### src/rtl/ivl_uvm_ovl_pkg.sv
// ivl_uvm_ovl_pkg: shared fire-bit indices and the
// event record used by the OVL fire collector.
package ivl_uvm_ovl_pkg;

  localparam int OVL_FIRE_2STATE = 0;
  localparam int OVL_FIRE_XCHECK = 1;
  localparam int OVL_FIRE_COVER  = 2;

  localparam int OVL_N_CHK = 4;
  localparam int OVL_TS_W  = 16;
  localparam int OVL_ID_W  = $clog2(OVL_N_CHK);

  typedef struct packed {
    logic [OVL_ID_W-1:0] id;
    logic [2:0]          fire_type;
    logic [OVL_TS_W-1:0] ts;
  } ovl_fire_evt_t;

endpackage

### src/rtl/ivl_uvm_ovl_evt_fifo.sv
// ivl_uvm_ovl_evt_fifo: synchronous first-word
// fall-through FIFO with full/empty/level.
module ivl_uvm_ovl_evt_fifo
  import ivl_uvm_ovl_pkg::*;
#(
  parameter int DW    = 8,
  parameter int DEPTH = 8,
  localparam int AW   = $clog2(DEPTH),
  localparam int LW   = AW + 1
) (
  input  logic          clock,
  input  logic          reset,
  input  logic          push,
  input  logic [DW-1:0] din,
  input  logic          pop,
  output logic [DW-1:0] dout,
  output logic          full,
  output logic          empty,
  output logic [LW-1:0] level
);

  logic [DW-1:0] mem [DEPTH];
  logic [AW-1:0] wr_ptr;
  logic [AW-1:0] rd_ptr;
  logic          do_push;
  logic          do_pop;

  assign full    = (level == LW'(DEPTH));
  assign empty   = (level == '0);
  assign do_pop  = pop && !empty;
  assign do_push = push && (!full || do_pop);
  assign dout    = mem[rd_ptr];

  // Storage write; contents need no reset.
  always_ff @(posedge clock) begin
    if (do_push)
      mem[wr_ptr] <= din;
  end

  // Pointers and occupancy.
  always_ff @(posedge clock) begin
    if (reset) begin
      wr_ptr <= '0;
      rd_ptr <= '0;
      level  <= '0;
    end else begin
      if (do_push)
        wr_ptr <= wr_ptr + AW'(1);
      if (do_pop)
        rd_ptr <= rd_ptr + AW'(1);
      if (do_push && !do_pop)
        level <= level + LW'(1);
      else if (do_pop && !do_push)
        level <= level - LW'(1);
    end
  end

endmodule

### src/rtl/ivl_uvm_ovl_fire_collector.sv
// ivl_uvm_ovl_fire_collector: captures OVL fire bits,
// arbitrates round-robin into an event FIFO, counts fails.
module ivl_uvm_ovl_fire_collector
  import ivl_uvm_ovl_pkg::*;
#(
  parameter int N_CHK = 4,
  parameter int DEPTH = 8,
  parameter int TS_W  = 16,
  parameter int CNT_W = 8,
  localparam int ID_W = (N_CHK > 1) ? $clog2(N_CHK) : 1,
  localparam int LW   = $clog2(DEPTH) + 1
) (
  input  logic                   clock,
  input  logic                   reset,
  input  logic                   enable,
  input  logic [N_CHK*3-1:0]     fire,
  input  logic [2:0]             type_mask,
  input  logic                   evt_ready,
  output logic                   evt_valid,
  output logic [ID_W-1:0]        evt_id,
  output logic [2:0]             evt_type,
  output logic [TS_W-1:0]        evt_ts,
  output logic [N_CHK*CNT_W-1:0] fail_cnt,
  output logic [CNT_W-1:0]       merge_cnt,
  output logic                   any_fail,
  output logic [LW-1:0]          fifo_level
);

  localparam int DW = ID_W + 3 + TS_W;
  localparam int SW = CNT_W + ID_W + 1;
  localparam logic [CNT_W-1:0] CNT_MAX = '1;

  logic [TS_W-1:0]  ts;
  logic [2:0]       pending [N_CHK];
  logic [TS_W-1:0]  ts_lat  [N_CHK];
  logic [CNT_W-1:0] fcnt    [N_CHK];
  logic [ID_W-1:0]  rr_ptr;

  logic [2:0]       m [N_CHK];
  logic [N_CHK-1:0] req;
  logic [N_CHK-1:0] fail_hit;
  logic [N_CHK-1:0] merge_hit;
  logic [N_CHK-1:0] took;
  logic             gnt_vld;
  logic             gnt_fire;
  logic [ID_W-1:0]  gnt_id;
  logic             pop;
  logic             slot_free;
  logic [ID_W:0]    n_merge;
  logic [SW-1:0]    merge_sum;
  logic [DW-1:0]    push_data;
  logic [DW-1:0]    head;
  logic             fifo_full;
  logic             fifo_empty;

  // Masked fire bits; unknown bits count as no fire.
  always_comb begin
    for (int i = 0; i < N_CHK; i++) begin
      for (int b = 0; b < 3; b++)
        m[i][b] = enable && type_mask[b]
                  && (fire[3*i+b] === 1'b1);
      fail_hit[i] = m[i][OVL_FIRE_2STATE];
      req[i]      = (pending[i] != 3'b0);
    end
  end

  // Round-robin pick: first pending at or after rr_ptr.
  always_comb begin
    logic [ID_W-1:0] cand;
    cand    = '0;
    gnt_vld = 1'b0;
    gnt_id  = '0;
    for (int k = N_CHK - 1; k >= 0; k--) begin
      cand = ID_W'((int'(rr_ptr) + k) % N_CHK);
      if (req[cand]) begin
        gnt_vld = 1'b1;
        gnt_id  = cand;
      end
    end
  end

  assign pop       = !fifo_empty && evt_ready;
  assign slot_free = !fifo_full || pop;
  assign gnt_fire  = gnt_vld && slot_free;
  assign push_data = {gnt_id, pending[gnt_id],
                      ts_lat[gnt_id]};

  // Per-checker grant/merge strobes and merge total.
  always_comb begin
    n_merge = '0;
    for (int i = 0; i < N_CHK; i++) begin
      took[i]      = gnt_fire && (gnt_id == ID_W'(i));
      merge_hit[i] = (m[i] != 3'b0) && req[i] && !took[i];
      if (merge_hit[i])
        n_merge = n_merge + (ID_W+1)'(1);
    end
    merge_sum = SW'(merge_cnt) + SW'(n_merge);
  end

  // Free-running timestamp and round-robin pointer.
  always_ff @(posedge clock) begin
    if (reset) begin
      ts     <= '0;
      rr_ptr <= '0;
    end else begin
      ts <= ts + TS_W'(1);
      if (gnt_fire)
        rr_ptr <= (gnt_id == ID_W'(N_CHK - 1)) ? '0
                  : gnt_id + ID_W'(1);
    end
  end

  // Pending capture: fresh on idle/granted, else merge.
  always_ff @(posedge clock) begin
    if (reset) begin
      for (int i = 0; i < N_CHK; i++) begin
        pending[i] <= '0;
        ts_lat[i]  <= '0;
      end
    end else begin
      for (int i = 0; i < N_CHK; i++) begin
        if (m[i] != 3'b0 && (!req[i] || took[i])) begin
          pending[i] <= m[i];
          ts_lat[i]  <= ts;
        end else if (m[i] != 3'b0) begin
          pending[i] <= pending[i] | m[i];
        end else if (took[i]) begin
          pending[i] <= '0;
        end
      end
    end
  end

  // Saturating fail/merge counters and sticky fail flag.
  always_ff @(posedge clock) begin
    if (reset) begin
      for (int i = 0; i < N_CHK; i++)
        fcnt[i] <= '0;
      merge_cnt <= '0;
      any_fail  <= 1'b0;
    end else begin
      for (int i = 0; i < N_CHK; i++)
        if (fail_hit[i] && fcnt[i] != CNT_MAX)
          fcnt[i] <= fcnt[i] + CNT_W'(1);
      if (merge_sum > SW'(CNT_MAX))
        merge_cnt <= CNT_MAX;
      else
        merge_cnt <= merge_sum[CNT_W-1:0];
      if (fail_hit != '0)
        any_fail <= 1'b1;
    end
  end

  for (genvar g = 0; g < N_CHK; g++) begin : g_cnt
    assign fail_cnt[CNT_W*g +: CNT_W] = fcnt[g];
  end

  ivl_uvm_ovl_evt_fifo #(
    .DW    (DW),
    .DEPTH (DEPTH)
  ) u_fifo (
    .clock (clock),
    .reset (reset),
    .push  (gnt_fire),
    .din   (push_data),
    .pop   (pop),
    .dout  (head),
    .full  (fifo_full),
    .empty (fifo_empty),
    .level (fifo_level)
  );

  assign evt_valid = !fifo_empty;
  assign {evt_id, evt_type, evt_ts} =
    fifo_empty ? DW'(0) : head;

endmodule

### config.mk
export PLATFORM = asap7
export DESIGN_NAME = ivl_uvm_ovl_fire_collector
export DESIGN_NICKNAME = d
export VERILOG_FILES = /design/src/rtl/ivl_uvm_ovl_pkg.sv /design/src/rtl/ivl_uvm_ovl_evt_fifo.sv /design/src/rtl/ivl_uvm_ovl_fire_collector.sv
export SDC_FILE = /design/constraint.sdc
export NUM_CORES = 1
export LEC_CHECK = 0
export BUFFER_PORTS_ARGS = -buffer_cell BUFx4_ASAP7_75t_R
export CAP_MARGIN = 25
export CORE_UTILIZATION = 27
export CORNER = WC
export CTS_BUF_LIST = BUFx4_ASAP7_75t_R
export CTS_CLUSTER_SIZE = 14
export DETAILED_ROUTE_END_ITERATION = 8
export SLEW_MARGIN = 15
export SYNTH_ARGS = -nofsm -noshare
export SYNTH_HDL_FRONTEND = slang
export SYNTH_HIERARCHICAL = 1
export SYNTH_MINIMUM_KEEP_SIZE = 0
export SYNTH_SLANG_ARGS = --single-unit
### constraint.sdc
# times in ps, capacitances in fF
create_clock -name clock -period 2090 [get_ports clock]
set_clock_uncertainty 15 [all_clocks]
set_input_delay 0 -clock clock [delete_from_list [all_inputs] [get_ports clock]]
set_output_delay 0 -clock clock [all_outputs]
set_load 0.5 [all_outputs]
### asap7_excerpts/config.mk
# Some lines of asap7/config.mk
# A value set with ?= is a default, which the design's own settings replace.
export DONT_USE_CELLS          = *x1p*_ASAP7* *xp*_ASAP7*
export DONT_USE_CELLS          += SDF* ICG*
export IO_PLACER_H             ?= M4
export IO_PLACER_V             ?= M5
export PLACE_DENSITY ?= 0.60
export MIN_ROUTING_LAYER       ?= M2
export MIN_CLK_ROUTING_LAYER   ?= M4
export MAX_ROUTING_LAYER       ?= M7
### asap7_excerpts/tech.lef
# Some lines of asap7/lef/asap7_tech_1x_201209.lef
LAYER M2
  TYPE ROUTING ;
  DIRECTION HORIZONTAL ;
  WIDTH 0.018 ;
  PITCH 0.045 0.036 ;
END M2
LAYER M3
  TYPE ROUTING ;
  DIRECTION VERTICAL ;
  PITCH 0.036 ;
  WIDTH 0.018 ;
END M3
LAYER M4
  TYPE ROUTING ;
  DIRECTION HORIZONTAL ;
  PITCH 0.048 ;
  WIDTH 0.024 ;
END M4
LAYER M5
  TYPE ROUTING ;
  DIRECTION VERTICAL ;
  PITCH 0.048 ;
  WIDTH 0.024 ;
END M5
LAYER M6
  TYPE ROUTING ;
  DIRECTION HORIZONTAL ;
  PITCH 0.064 ;
  WIDTH 0.032 ;
END M6
LAYER M7
  TYPE ROUTING ;
  DIRECTION VERTICAL ;
  PITCH 0.064 ;
  WIDTH 0.032 ;
  TYPE ROUTING ;
  DIRECTION VERTICAL ;
END M7
# Some lines of asap7/lef/asap7sc7p5t_28_R_1x_220121a.lef
SITE asap7sc7p5t
  CLASS CORE ;
  SIZE 0.054 BY 0.270 ;
END asap7sc7p5t
### asap7_excerpts/setRC.tcl
# Some lines of asap7/setRC.tcl
# Resistance in kohm and capacitance in fF, per um of wire. Final timing uses extracted values instead.
set_layer_rc -layer M2 -resistance 4.62311E-02 -capacitance 1.84542E-01
set_layer_rc -layer M3 -resistance 3.63251E-02 -capacitance 1.53955E-01
set_layer_rc -layer M4 -resistance 2.03083E-02 -capacitance 1.89434E-01
set_layer_rc -layer M5 -resistance 1.93005E-02 -capacitance 1.71593E-01
set_layer_rc -layer M6 -resistance 1.18619E-02 -capacitance 1.76146E-01
set_layer_rc -layer M7 -resistance 1.25311E-02 -capacitance 1.47030E-01
set_wire_rc -signal -resistance 3.23151E-02 -capacitance 1.73323E-01
set_wire_rc -clock -resistance 5.13971E-02 -capacitance 1.44549E-01
### asap7_excerpts/cells.lib
/* An excerpt, not the whole library; the values are those that the flow read. It holds, for a
   selection of cell families, the type with the most instances after synthesis of run 1. It also
   covers part of the worst setup path after synthesis of run 1. Some of that path's arcs have their
   delay table, in full. Where several tables fit an arc's edges, the slowest sets its delay; tables
   that set no delay on this path are left out. The other tables are samples, cut to their first
   index points. All files have the units and conditions of the first. Other cells, attributes and
   tables are omitted. */
/* asap7/lib/NLDM/asap7sc7p5t_AO_RVT_SS_nldm_211120.lib.gz */
library (asap7sc7p5t_AO_RVT_SS_nldm_211120) {
  delay_model : table_lookup;
  capacitive_load_unit (1,ff);
  leakage_power_unit : "1pW";
  time_unit : "1ps";
  voltage_unit : "1V";
  nom_temperature : 100;
  nom_voltage : 0.63;
  operating_conditions (PVT_0P63V_100C) {
    process : 1;
    temperature : 100;
    voltage : 0.63;
  }
  power_lut_template (power_template_7x7_x1) {
    variable_1 : input_transition_time;
    variable_2 : total_output_net_capacitance;
  }
  cell (AO21x1_ASAP7_75t_R) {
    area : 0.08748;
    leakage_power () {
      value : 1595.57;
    }
    pin (Y) {
      direction : output;
      function : "(A1 * A2) + (B)";
      internal_power () {
        related_pin : "B";
        when : "(!A1 * !A2)";
        rise_power (power_template_7x7_x1) {
          index_1 ("5, 10");
          index_2 ("0.72, 1.44");
          values ( \
            "0.0825674, 0.085276", \
            "0.0801757, 0.0829891" \
          );
        }
      }
    }
    pin (A1) {
      direction : input;
      capacitance : 0.514506;
    }
    pin (A2) {
      direction : input;
      capacitance : 0.528252;
    }
    pin (B) {
      direction : input;
      capacitance : 0.529141;
    }
  }
}
/* asap7/lib/NLDM/asap7sc7p5t_INVBUF_RVT_SS_nldm_220122.lib.gz */
library (asap7sc7p5t_INVBUF_RVT_SS_nldm_211120) {
  lu_table_template (delay_template_7x7_x1) {
    variable_1 : input_net_transition;
    variable_2 : total_output_net_capacitance;
  }
  cell (BUFx2_ASAP7_75t_R) {
    area : 0.0729;
    pin (Y) {
      direction : output;
      function : "A";
      timing () {
        related_pin : "A";
        timing_sense : positive_unate;
        timing_type : combinational;
        cell_rise (delay_template_7x7_x1) {
          index_1 ("5, 10, 20, 40, 80, 160, 320");
          index_2 ("1.44, 2.88, 5.76, 11.52, 23.04, 46.08, 92.16");
          values ( \
            "24.4071, 29.7048, 39.3654, 58.0474, 95.0163, 168.819, 316.285", \
            "26.3042, 31.6256, 41.1868, 59.9505, 96.839, 170.67, 318.201", \
            "29.897, 35.1704, 44.8399, 63.53, 100.531, 174.337, 321.807", \
            "36.702, 41.9959, 51.6744, 70.2806, 107.291, 181.112, 328.579", \
            "46.8935, 52.3365, 62.1418, 80.8792, 117.768, 191.583, 339.081", \
            "60.9308, 66.7068, 76.5867, 95.437, 132.318, 205.994, 353.48", \
            "79.8397, 86.3696, 96.8407, 115.442, 152.355, 226.391, 373.977" \
          );
        }
      }
    }
    pin (A) {
      direction : input;
      capacitance : 0.5065;
    }
  }
  cell (INVx1_ASAP7_75t_R) {
    area : 0.04374;
    leakage_power () {
      value : 707.158;
    }
    pin (Y) {
      direction : output;
      function : "!A";
    }
    pin (A) {
      direction : input;
      capacitance : 0.578766;
    }
  }
}
/* asap7/lib/NLDM/asap7sc7p5t_SEQ_RVT_SS_nldm_220123.lib */
library (asap7sc7p5t_SEQ_RVT_SS_nldm_220123) {
  power_lut_template (passive_power_template_7x1) {
    variable_1 : input_transition_time;
  }
  cell (DFFHQNx1_ASAP7_75t_R) {
    area : 0.2916;
    leakage_power () {
      value : 3148.24;
    }
    pin (QN) {
      direction : output;
      function : "IQN";
    }
    pin (CLK) {
      direction : input;
      capacitance : 0.446638;
      internal_power () {
        when : "(!D * !QN)";
        fall_power (passive_power_template_7x1) {
          index_1 ("5, 10, 20");
          values ( \
            "0.451302, 0.449199, 0.445102" \
          );
        }
      }
    }
    pin (D) {
      direction : input;
      capacitance : 0.524726;
    }
    ff (IQN,IQNN) {
      clocked_on : "CLK";
      next_state : "!D";
    }
  }
}
/* asap7/lib/NLDM/asap7sc7p5t_SIMPLE_RVT_SS_nldm_211120.lib.gz */
library (asap7sc7p5t_SIMPLE_RVT_SS_nldm_211120) {
  lu_table_template (delay_template_7x7_x1) {
    variable_1 : input_net_transition;
    variable_2 : total_output_net_capacitance;
  }
  cell (AND3x1_ASAP7_75t_R) {
    area : 0.08748;
    leakage_power () {
      value : 1507.8;
    }
    pin (Y) {
      direction : output;
      function : "(A * B * C)";
    }
    pin (A) {
      direction : input;
      capacitance : 0.548668;
    }
    pin (B) {
      direction : input;
      capacitance : 0.511133;
    }
    pin (C) {
      direction : input;
      capacitance : 0.510343;
    }
  }
  cell (FAx1_ASAP7_75t_R) {
    area : 0.20412;
    pin (CON) {
      direction : output;
      function : "(!A * !B) + (!A * !CI) + (!B * !CI)";
    }
    pin (SN) {
      direction : output;
      function : "(A * B * !CI) + (A * !B * CI) + (!A * B * CI) + (!A * !B * !CI)";
      timing () {
        related_pin : "CI";
        timing_sense : positive_unate;
        timing_type : combinational;
        when : "(A * !B)";
        cell_rise (delay_template_7x7_x1) {
          index_1 ("5, 10, 20, 40, 80, 160, 320");
          index_2 ("0.72, 1.44, 2.88, 5.76, 11.52, 23.04, 46.08");
          values ( \
            "50.3764, 70.3277, 109.863, 188.761, 346.427, 661.982, 1293.7", \
            "51.789, 71.9044, 111.672, 190.544, 348.219, 663.917, 1295.66", \
            "54.8434, 74.9133, 114.693, 193.98, 351.517, 667.161, 1298.74", \
            "61.2236, 81.4707, 121.712, 200.297, 358.083, 673.52, 1305.38", \
            "71.8063, 93.5418, 134.235, 213.334, 371.028, 686.847, 1318.33", \
            "87.7416, 113.104, 158.398, 240.208, 398.276, 713.487, 1344.76", \
            "109.531, 140.09, 193.148, 287.1, 453.621, 766.657, 1396.63" \
          );
        }
      }
    }
    pin (A) {
      direction : input;
      capacitance : 1.68142;
    }
    pin (B) {
      direction : input;
      capacitance : 1.83977;
    }
    pin (CI) {
      direction : input;
      capacitance : 1.3961;
    }
  }
  cell (NAND2x1_ASAP7_75t_R) {
    area : 0.08748;
    leakage_power () {
      value : 1019.9;
    }
    pin (Y) {
      direction : output;
      function : "(!A) + (!B)";
    }
    pin (A) {
      direction : input;
      capacitance : 0.924899;
    }
    pin (B) {
      direction : input;
      capacitance : 0.924444;
    }
  }
}
Use of the excerpt's cells after synthesis of run 1
{"lib_cell": "DFFHQNx1", "count": 316, "area_um2": 92.146}
{"lib_cell": "INVx1", "count": 233, "area_um2": 10.191}
{"lib_cell": "AO21x1", "count": 171, "area_um2": 14.959}
{"lib_cell": "AND3x1", "count": 170, "area_um2": 14.872}
{"lib_cell": "NAND2x1", "count": 125, "area_um2": 10.935}
{"lib_cell": "BUFx2", "count": 106, "area_um2": 7.727}
{"lib_cell": "FAx1", "count": 3, "area_um2": 0.612}
{"lib_cell": "types not in the excerpt (33)", "count": 723, "area_um2": 77.609}
{"lib_cell": "all cells", "count": 1847, "area_um2": 229.052}

Slew, load and delay along the worst setup path after synthesis of run 1
No wires, ideal clock.
{"block": "synth_launch", "path_kind": "register to register", "launch_clock_arrival_ps": 0.0}
{"lib_cell": "DFFHQNx1", "arc": "CLK to QN", "edge_in_out": "rise to rise", "input_slew_ps": 0.0, "fanout": 7, "output_load_fF": 5.20, "arc_delay_ps": 104.2, "t_out_ps": 104.2}
{"lib_cell": "AND4x1", "arc": "D to Y", "edge_in_out": "rise to rise", "input_slew_ps": 89.7, "fanout": 1, "output_load_fF": 0.51, "arc_delay_ps": 54.2, "t_out_ps": 158.5}
{"lib_cell": "BUFx2", "arc": "A to Y", "edge_in_out": "rise to rise", "input_slew_ps": 21.6, "fanout": 4, "output_load_fF": 2.10, "arc_delay_ps": 32.8, "t_out_ps": 191.3}
{"lib_cell": "INVx1", "arc": "A to Y", "edge_in_out": "rise to fall", "input_slew_ps": 21.3, "fanout": 5, "output_load_fF": 2.78, "arc_delay_ps": 24.2, "t_out_ps": 215.5}
{"lib_cell": "NAND2x1", "arc": "A to Y", "edge_in_out": "fall to rise", "input_slew_ps": 31.4, "fanout": 2, "output_load_fF": 1.11, "arc_delay_ps": 27.0, "t_out_ps": 242.5}
{"lib_cell": "AO21x1", "arc": "A2 to Y", "edge_in_out": "rise to rise", "input_slew_ps": 30.3, "fanout": 1, "output_load_fF": 0.51, "arc_delay_ps": 30.5, "t_out_ps": 273.0}
{"lib_cell": "BUFx2", "arc": "A to Y", "edge_in_out": "rise to rise", "input_slew_ps": 14.9, "fanout": 9, "output_load_fF": 6.94, "arc_delay_ps": 46.8, "t_out_ps": 319.9}
{"lib_cell": "OA31x2", "arc": "A1 to Y", "edge_in_out": "rise to rise", "input_slew_ps": 54.6, "fanout": 3, "output_load_fF": 2.40, "arc_delay_ps": 59.9, "t_out_ps": 379.7}
{"lib_cell": "XNOR2x2", "arc": "B to Y", "edge_in_out": "rise to fall", "input_slew_ps": 28.4, "fanout": 2, "output_load_fF": 2.30, "arc_delay_ps": 61.6, "t_out_ps": 441.3}
{"lib_cell": "XNOR2x2", "arc": "A to Y", "edge_in_out": "fall to fall", "input_slew_ps": 23.2, "fanout": 2, "output_load_fF": 1.83, "arc_delay_ps": 46.9, "t_out_ps": 488.1}
{"lib_cell": "NAND2x1", "arc": "B to Y", "edge_in_out": "fall to rise", "input_slew_ps": 20.9, "fanout": 2, "output_load_fF": 2.29, "arc_delay_ps": 28.3, "t_out_ps": 516.4}
{"lib_cell": "FAx1", "arc": "CI to SN", "edge_in_out": "rise to rise", "input_slew_ps": 45.3, "fanout": 1, "output_load_fF": 0.92, "arc_delay_ps": 68.4, "t_out_ps": 584.9}
{"lib_cell": "NAND2x1", "arc": "B to Y", "edge_in_out": "rise to fall", "input_slew_ps": 72.7, "fanout": 1, "output_load_fF": 1.00, "arc_delay_ps": 24.2, "t_out_ps": 609.1}
{"lib_cell": "OA31x2", "arc": "A3 to Y", "edge_in_out": "fall to fall", "input_slew_ps": 27.8, "fanout": 8, "output_load_fF": 5.37, "arc_delay_ps": 55.2, "t_out_ps": 664.3}
{"lib_cell": "OR3x1", "arc": "B to Y", "edge_in_out": "fall to fall", "input_slew_ps": 39.4, "fanout": 1, "output_load_fF": 0.48, "arc_delay_ps": 48.0, "t_out_ps": 712.3}
{"lib_cell": "OA211x2", "arc": "A2 to Y", "edge_in_out": "fall to fall", "input_slew_ps": 16.6, "fanout": 1, "output_load_fF": 0.51, "arc_delay_ps": 47.7, "t_out_ps": 760.0}
{"lib_cell": "BUFx2", "arc": "A to Y", "edge_in_out": "fall to fall", "input_slew_ps": 19.7, "fanout": 1, "output_load_fF": 0.52, "arc_delay_ps": 29.9, "t_out_ps": 789.8}
{"block": "synth_path_end", "arrival_ps": 789.8, "t_required_ps": 2066.5, "path_slack_ps": 1276.7}

==> flow_summary_export.csv, run 1 <==
group,metric,value,unit
timing,hold_violations,0,
floorplan,io_pins,86,
routing,drt-total-wl,5.12,mm
routing,vias,16100,
timing,max_slew_margin,20.1,%
finish,final_util,29.9,%
cts,cts_max_level,2,
synthesis,avgSynthCellArea,0.124,um^2
worst_setup_path,critPathMaxFanout,30,
cts,cts_sinks,316,
grt,grt_max_degree,67,
power,ir_drop,0.000526,V
power,powerDensity,2070,nW/um^2
finish,drive_gt1_share,31.2,%
cts,cts_buffers,53,
synthesis,syn_area,229,um^2
synthesis,synth-xor-area-share,1.90,%
hold_path,min_to,"fcnt[3][0]",
hold_path,hold_path_class,"in2reg",
timing,finalMaxSlewViolations,0,
routing,vias_per_cell,7.15,
synthesis,synth-simple-area-share,23.4,%
floorplan,die_w,31.1,um
timing,tightest_slew,256,ps
cts,cts_tree,"done",
worst_setup_path,critPathKind,"reg2reg",
grt,grt_overflow,0,
synthesis,synth.distinct_cells,40,
timing,rsz0062_at_grt,"no",
routing,wl_per_cell,2.27,um
grt,grt_pass1_wl,7.96,mm
timing,setup_violations,0,
floorplan,initial_core_util,27.3,%
worst_setup_path,crit_path_end_kind,"flip-flop",
timing,setup_tns,0,ps
worst_setup_path,reg2reg_setup_slack,1133,ps
cts,clk_pin_slew,29,ps
synthesis,synthAdderAreaFrac,0.325,%
worst_setup_path,reg2regPathDepth,13,
routing,dr.pass1.iters,4,
floorplan,die_h,31.1,um
synthesis,syn_nets,1869,
timing,post-route-period-util,45.8,%
job,drv_cap,0,
finish,num-nets-final,1975,
synthesis,synth-seq-area-share,40.2,%
grt,track_usage,6.30,%
worst_setup_path,rr_endpoint,"merge_cnt[2]",
worst_setup_path,critical_path_required,2189,ps
synthesis,synth_compound_area_share,24.0,%
cts,cts_buffer_depth,3,
placed_design,gp_congestion,0.562,
hold_path,hp-start,"enable",
placed_design,hpwl,3.21,mm
routing,ant_nets,0,
timing,fin_crit,957,ps
synthesis,yosysWarningCount,33,
synthesis,synth_cells,1847,
floorplan,rows,107,
finish,syn_to_final_growth,9.42,%
cts,clk_latency,149,ps
synthesis,ys.flop_type,"DFFHQNx1",
placed_design,port-buffer-count,85,
routing,first_iter_violations,412,
power,p_leak,3.37,uW
synthesis,yosys_register_bits,316,
grt,grt_pass1_vias,15200,
cts,postCtsSetupBuffers,0,
worst_setup_path,start_kind,"flip-flop",
hold_path,hold_path_depth,7,
outcome,status,"complete, no violations",
floorplan,design.die.area,969,um^2
timing,max_freq,1040,MHz
synthesis,async_flop_share,0,%
floorplan,core,839,um^2
worst_setup_path,cp.arrival,1056,ps
finish,antenna_cells,0,
cts,root_buffer,"BUFx4",
routing,drc,0,
worst_setup_path,crit-reg2reg-launch,"pending[0][2]",
synthesis,synth_comb_area_leader,"compound AO/OA/AOI/OAI gates",
## per-layer routing
layer  vias to the layer above  wire length [um]  track usage, %
M1                        6369                 -               -
M2                        8816              2110            15.1
M3                         798              2510            12.9
M4                         122               407            1.44
M5                           0                98            1.04
M6                           0                 0               0
M7                           -                 0               0
## kinds of logic (layout without fill, tap and decap cells)
family / after synthesis / count (layout)
AOI/OAI and AO/OA: 515 / 515
DFF: 316 / 316
and+or+nand+nor: 600 / 600
buffers and inverters: 385 / 523
xor gates and xnor gates: 27 / 27
adders and majority gates: 4 / 4
## placed cells by master (no fill, tap or decap), types with 6 or more instances in the layout
cell type / netlist / layout
DFFHQNx1: 316 / 314
OAI21x1: 100 / 100
INVx2: 0 / 14
XOR2x2: 7 / 7
OR4x1: 11 / 11
AO21x1: 171 / 171
BUFx4: 0 / 159
AO21x2: 66 / 66
NOR2x1: 68 / 68
OR5x1: 6 / 6
OA211x2: 92 / 92
XNOR2x2: 19 / 19
AND2x2: 59 / 59
OR2x2: 31 / 31
OA21x2: 39 / 39
AND3x1: 170 / 170
INVx1: 233 / 232
AOI21x1: 28 / 28
NAND2x1: 125 / 125
BUFx2: 106 / 102
OA31x2: 8 / 8
OR3x1: 115 / 115
## metrics by stage
stage | cell area, um^2 | worst slack [ps] | total power [uW] | instances | hold slack [ps]
floorplan | 229 | 1277 | 391 | 1847 | 15.4
global placement | 235 | 1166 | 418 | 2075 | 63.9
detailed placement | 235 | 1151 | 420 | 2079 | 62.6
CTS | 249 | 1135 | 520 | 2245 | 0.701
global route | 251 | 1094 | 538 | 2253 | 0.134
finish | 251 | 1133 | 518 | 2253 | 14.9
## cell type report
type	instances	area, um^2
fill	3659	589
multi-input combinational	1146	114
sequential	316	92.2
timing repair buffer	202	18.2
inverter	234	10.3
tap	268	7.81
clock buffer	74	7.55
clock inverter	13	0.758
## sequential cells by signal, summed over array words and instances (netlist names), 3 cells and up, named ones only
| signal | cells |
|---|---|
| u_fifo/rd_ptr | 3 |
| ts_lat | 64 |
| fcnt | 32 |
| u_fifo/mem | 168 |
| u_fifo/level | 4 |
| u_fifo/wr_ptr | 3 |
| ts | 16 |
| pending | 12 |
| merge_cnt | 8 |
## worst max-delay path, stage by stage (launching register included)
cell,delay [ps]
DFFHQNx1,108
AND3x1,76
OAI21x1,23
AO22x2,89
INVx1,41
BUFx2,110
OA31x2,93
XNOR2x2,64
NAND2x1,31
FAx1,72
NAND2x1,27
OA31x2,60
OR4x1,87
OAI21x1,20
## how the worst max path moves through the flow
stage / start / to / slack, ps / depth (start not counted)
after floorplan: u_fifo/level[2] / merge_cnt[6] / 1277 / 16
after global placement: pending[1][2] / merge_cnt[1] / 1166 / 13
after detailed placement: pending[1][0] / merge_cnt[0] / 1151 / 13
after CTS: pending[0][2] / merge_cnt[2] / 1135 / 13
after global routing: pending[0][2] / merge_cnt[0] / 1094 / 13
final: pending[0][2] / merge_cnt[2] / 1133 / 13
## power breakdown
| group | total (uW) | internal [uW] | switching (uW) |
|---|---|---|---|
| registers | 219 | 198 | 20.3 |
| logic | 198 | 97.3 | 98.7 |
| clock network | 101 | 50.3 | 50.4 |
## what timing repair did
item	CTS	global route
gates resized for setup	0	0
endpoints found under the hold margin	55	9
hold buffers	79	4
## synthesized netlist by cell type, types with 39 or more instances
master	n	share of area (%)
AO21x2	66	2.9
BUFx2	106	3.4
NOR2x1	68	2.6
AND2x2	59	2.3
OA211x2	92	4.7
AND3x1	170	6.5
OAI21x1	100	5.1
AO21x1	171	6.5
DFFHQNx1	316	40
NAND2x1	125	4.8
OA21x2	39	1.7
INVx1	233	4.4
OR3x1	115	4.4
(Power assumes the default switching activity.)
==> run 2, diff against run 1 <==
- clock period: 2090 -> 810 ps (I/O delays scaled with it)
==> flow_summary_export.csv, run 2 (synthesis results as in run 1) <==
group,metric,value,unit
timing,max_freq,1280,MHz
routing,ant_nets,0,
finish,fillerInstances,3706,
floorplan,rows,107,
power,powerDensity,5310,nW/um^2
timing,setup_tns,0,ps
finish,largest_register_ffs,168,
worst_setup_path,cpMaxStageDelayCell,"DFFHQNx1",
timing,finalMaxSlewViolations,0,
hold_path,hold_path_class,"in2reg",
worst_setup_path,cp_cell_sequence,"AND3x2, AOI211x1, OR3x1, INVx3, OA31x2, XNOR2x2, XNOR2x2, NAND2x1, FAx1, NAND2x1, OA31x2, OR4x1, OAI21x1",
cts,cts_sinks,316,
cts,cts_tree,"done",
finish,top_register,"u_fifo/mem",
job,drv_cap,0,
timing,rsz0062_at_grt,"no",
finish,final_util,30.1,%
placed_design,gp_congestion,0.566,
power,ir_drop,0.00141,V
routing,drt-total-wl,5.23,mm
placed_design,hpwl,3.28,mm
placed_design,port-buffer-count,85,
floorplan,io_pins,86,
timing,tightest_slew,220,ps
outcome,status,"complete, no violations",
finish,final_cell_mix,"DFFHQNx1, INVx1, AO21x1",
grt,grt_overflow,0,
worst_setup_path,critPathMaxFanout,8,
routing,wl_per_cell,2.29,um
power,p_leak,3.40,uW
timing,setup_violations,0,
timing,holdWs,10.5,ps
finish,reg_top3,"u_fifo/mem: 168 flops, ts_lat: 64 flops, fcnt: 32 flops",
finish,num-nets-final,1999,
routing,vias,16500,
cts,cts_buffers,54,
floorplan,core,839,um^2
floorplan,initial_core_util,27.3,%
finish,syn_to_final_growth,10.2,%
cts,cts_buffer_depth,3,
floorplan,design.die.area,969,um^2
floorplan,die_h,31.1,um
routing,vias_per_cell,7.23,
grt,grt_max_degree,82,
routing,dr_wl_m3,2.53,mm
grt,track_usage,6.39,%
timing,post-route-period-util,96.7,%
floorplan,die_w,31.1,um
timing,max_slew_margin,31.4,%
cts,clk_latency,155,ps
timing,fin_crit,784,ps
cts,cts_max_level,2,
worst_setup_path,cp.arrival,896,ps
worst_setup_path,critical_path_required,923,ps
finish,drive_gt1_share,32.2,%
routing,first_iter_violations,410,
grt,grt_pass1_vias,15300,
worst_setup_path,critPathKind,"reg2reg",
timing,hold_violations,0,
finish,antenna_cells,0,
cts,root_buffer,"BUFx4",
routing,dr.pass1.iters,4,
worst_setup_path,crit_path_end_kind,"flip-flop",
worst_setup_path,start_kind,"flip-flop",
worst_setup_path,critical-path-top-delay-family,"simple AND/OR/NAND/NOR gates",
routing,drc,0,
routing,wl_m2,2.13,mm
worst_setup_path,crit_buf_inv,1,
worst_setup_path,max_stage_delay,99,ps
routing,wl_m4,440,um
finish,final_common_cell,"DFFHQNx1",
grt,grt_pass1_wl,8.04,mm
cts,clk_pin_slew,31,ps
-- run 2: final cells by class --
cell class	instances	area (um^2)	share of cell area (%)
clock buffer	73	7.45	2.95
clock inverter	16	0.962	0.381
inverter	234	10.3	4.08
multi-input combinational	1146	114	45.1
sequential	316	92.2	36.5
tap	268	7.81	3.10
timing repair buffer	225	19.8	7.85
-- run 2: through the flow --
stage | cells | power [uW] | instance area, um^2 | worst slack, ps
after CTS | 2268 | 1340 | 252 | 10.4
after floorplan | 1847 | 1000 | 229 | 4.44
after global routing | 2278 | 1390 | 252 | 2.85
final | 2278 | 1340 | 252 | 26.4
after global placement | 2099 | 1080 | 237 | 27.1
after detailed placement | 2099 | 1080 | 237 | 21.5
-- run 2: path summary, 6_finish.rpt --
check | from | to | slack, ps | depth (start not counted)
setup / recovery | pending[2][0] | merge_cnt[2] | 26 | 13
setup reg to reg | pending[2][0] | merge_cnt[2] | 26 | 13
hold reg to reg | merge_cnt[7] | merge_cnt[7] | 72 | 1
hold / removal | enable | fcnt[3][0] | 11 | 7
-- run 2: report_power, final --
| part | internal, uW | total [uW] | leakage [uW] | switching (uW) |
|---|---|---|---|---|
| Combinational | 253 | 518 | 2.42 | 262 |
| Clock | 129 | 263 | 0.132 | 134 |
| Sequential | 510 | 559 | 0.850 | 48.6 |
| Total | 892 | 1340 | 3.40 | 444 |
-- run 2: metal layers --
metal / share of wire [%] / track usage [%]
M7: 0 / 0
M5: 2.4 / 1.31
M2: 41 / 15.0
M3: 48 / 13.0
M4: 8.4 / 1.63
M6: 0 / 0
-- run 2: worst min-delay path, cell delays in order --
cell and delay, ps:
BUFx2 24, BUFx4 39, BUFx2 32, AND3x1 37, OAI21x1 28, NAND2x1 14
AND3x1 24
-- run 2: what timing repair did --
action | in CTS | in global routing
setup endpoints to repair | 0 | 6
hold buffers | 80 | 0
setup buffers | 0 | 10
hold endpoints to repair | 96 | 0
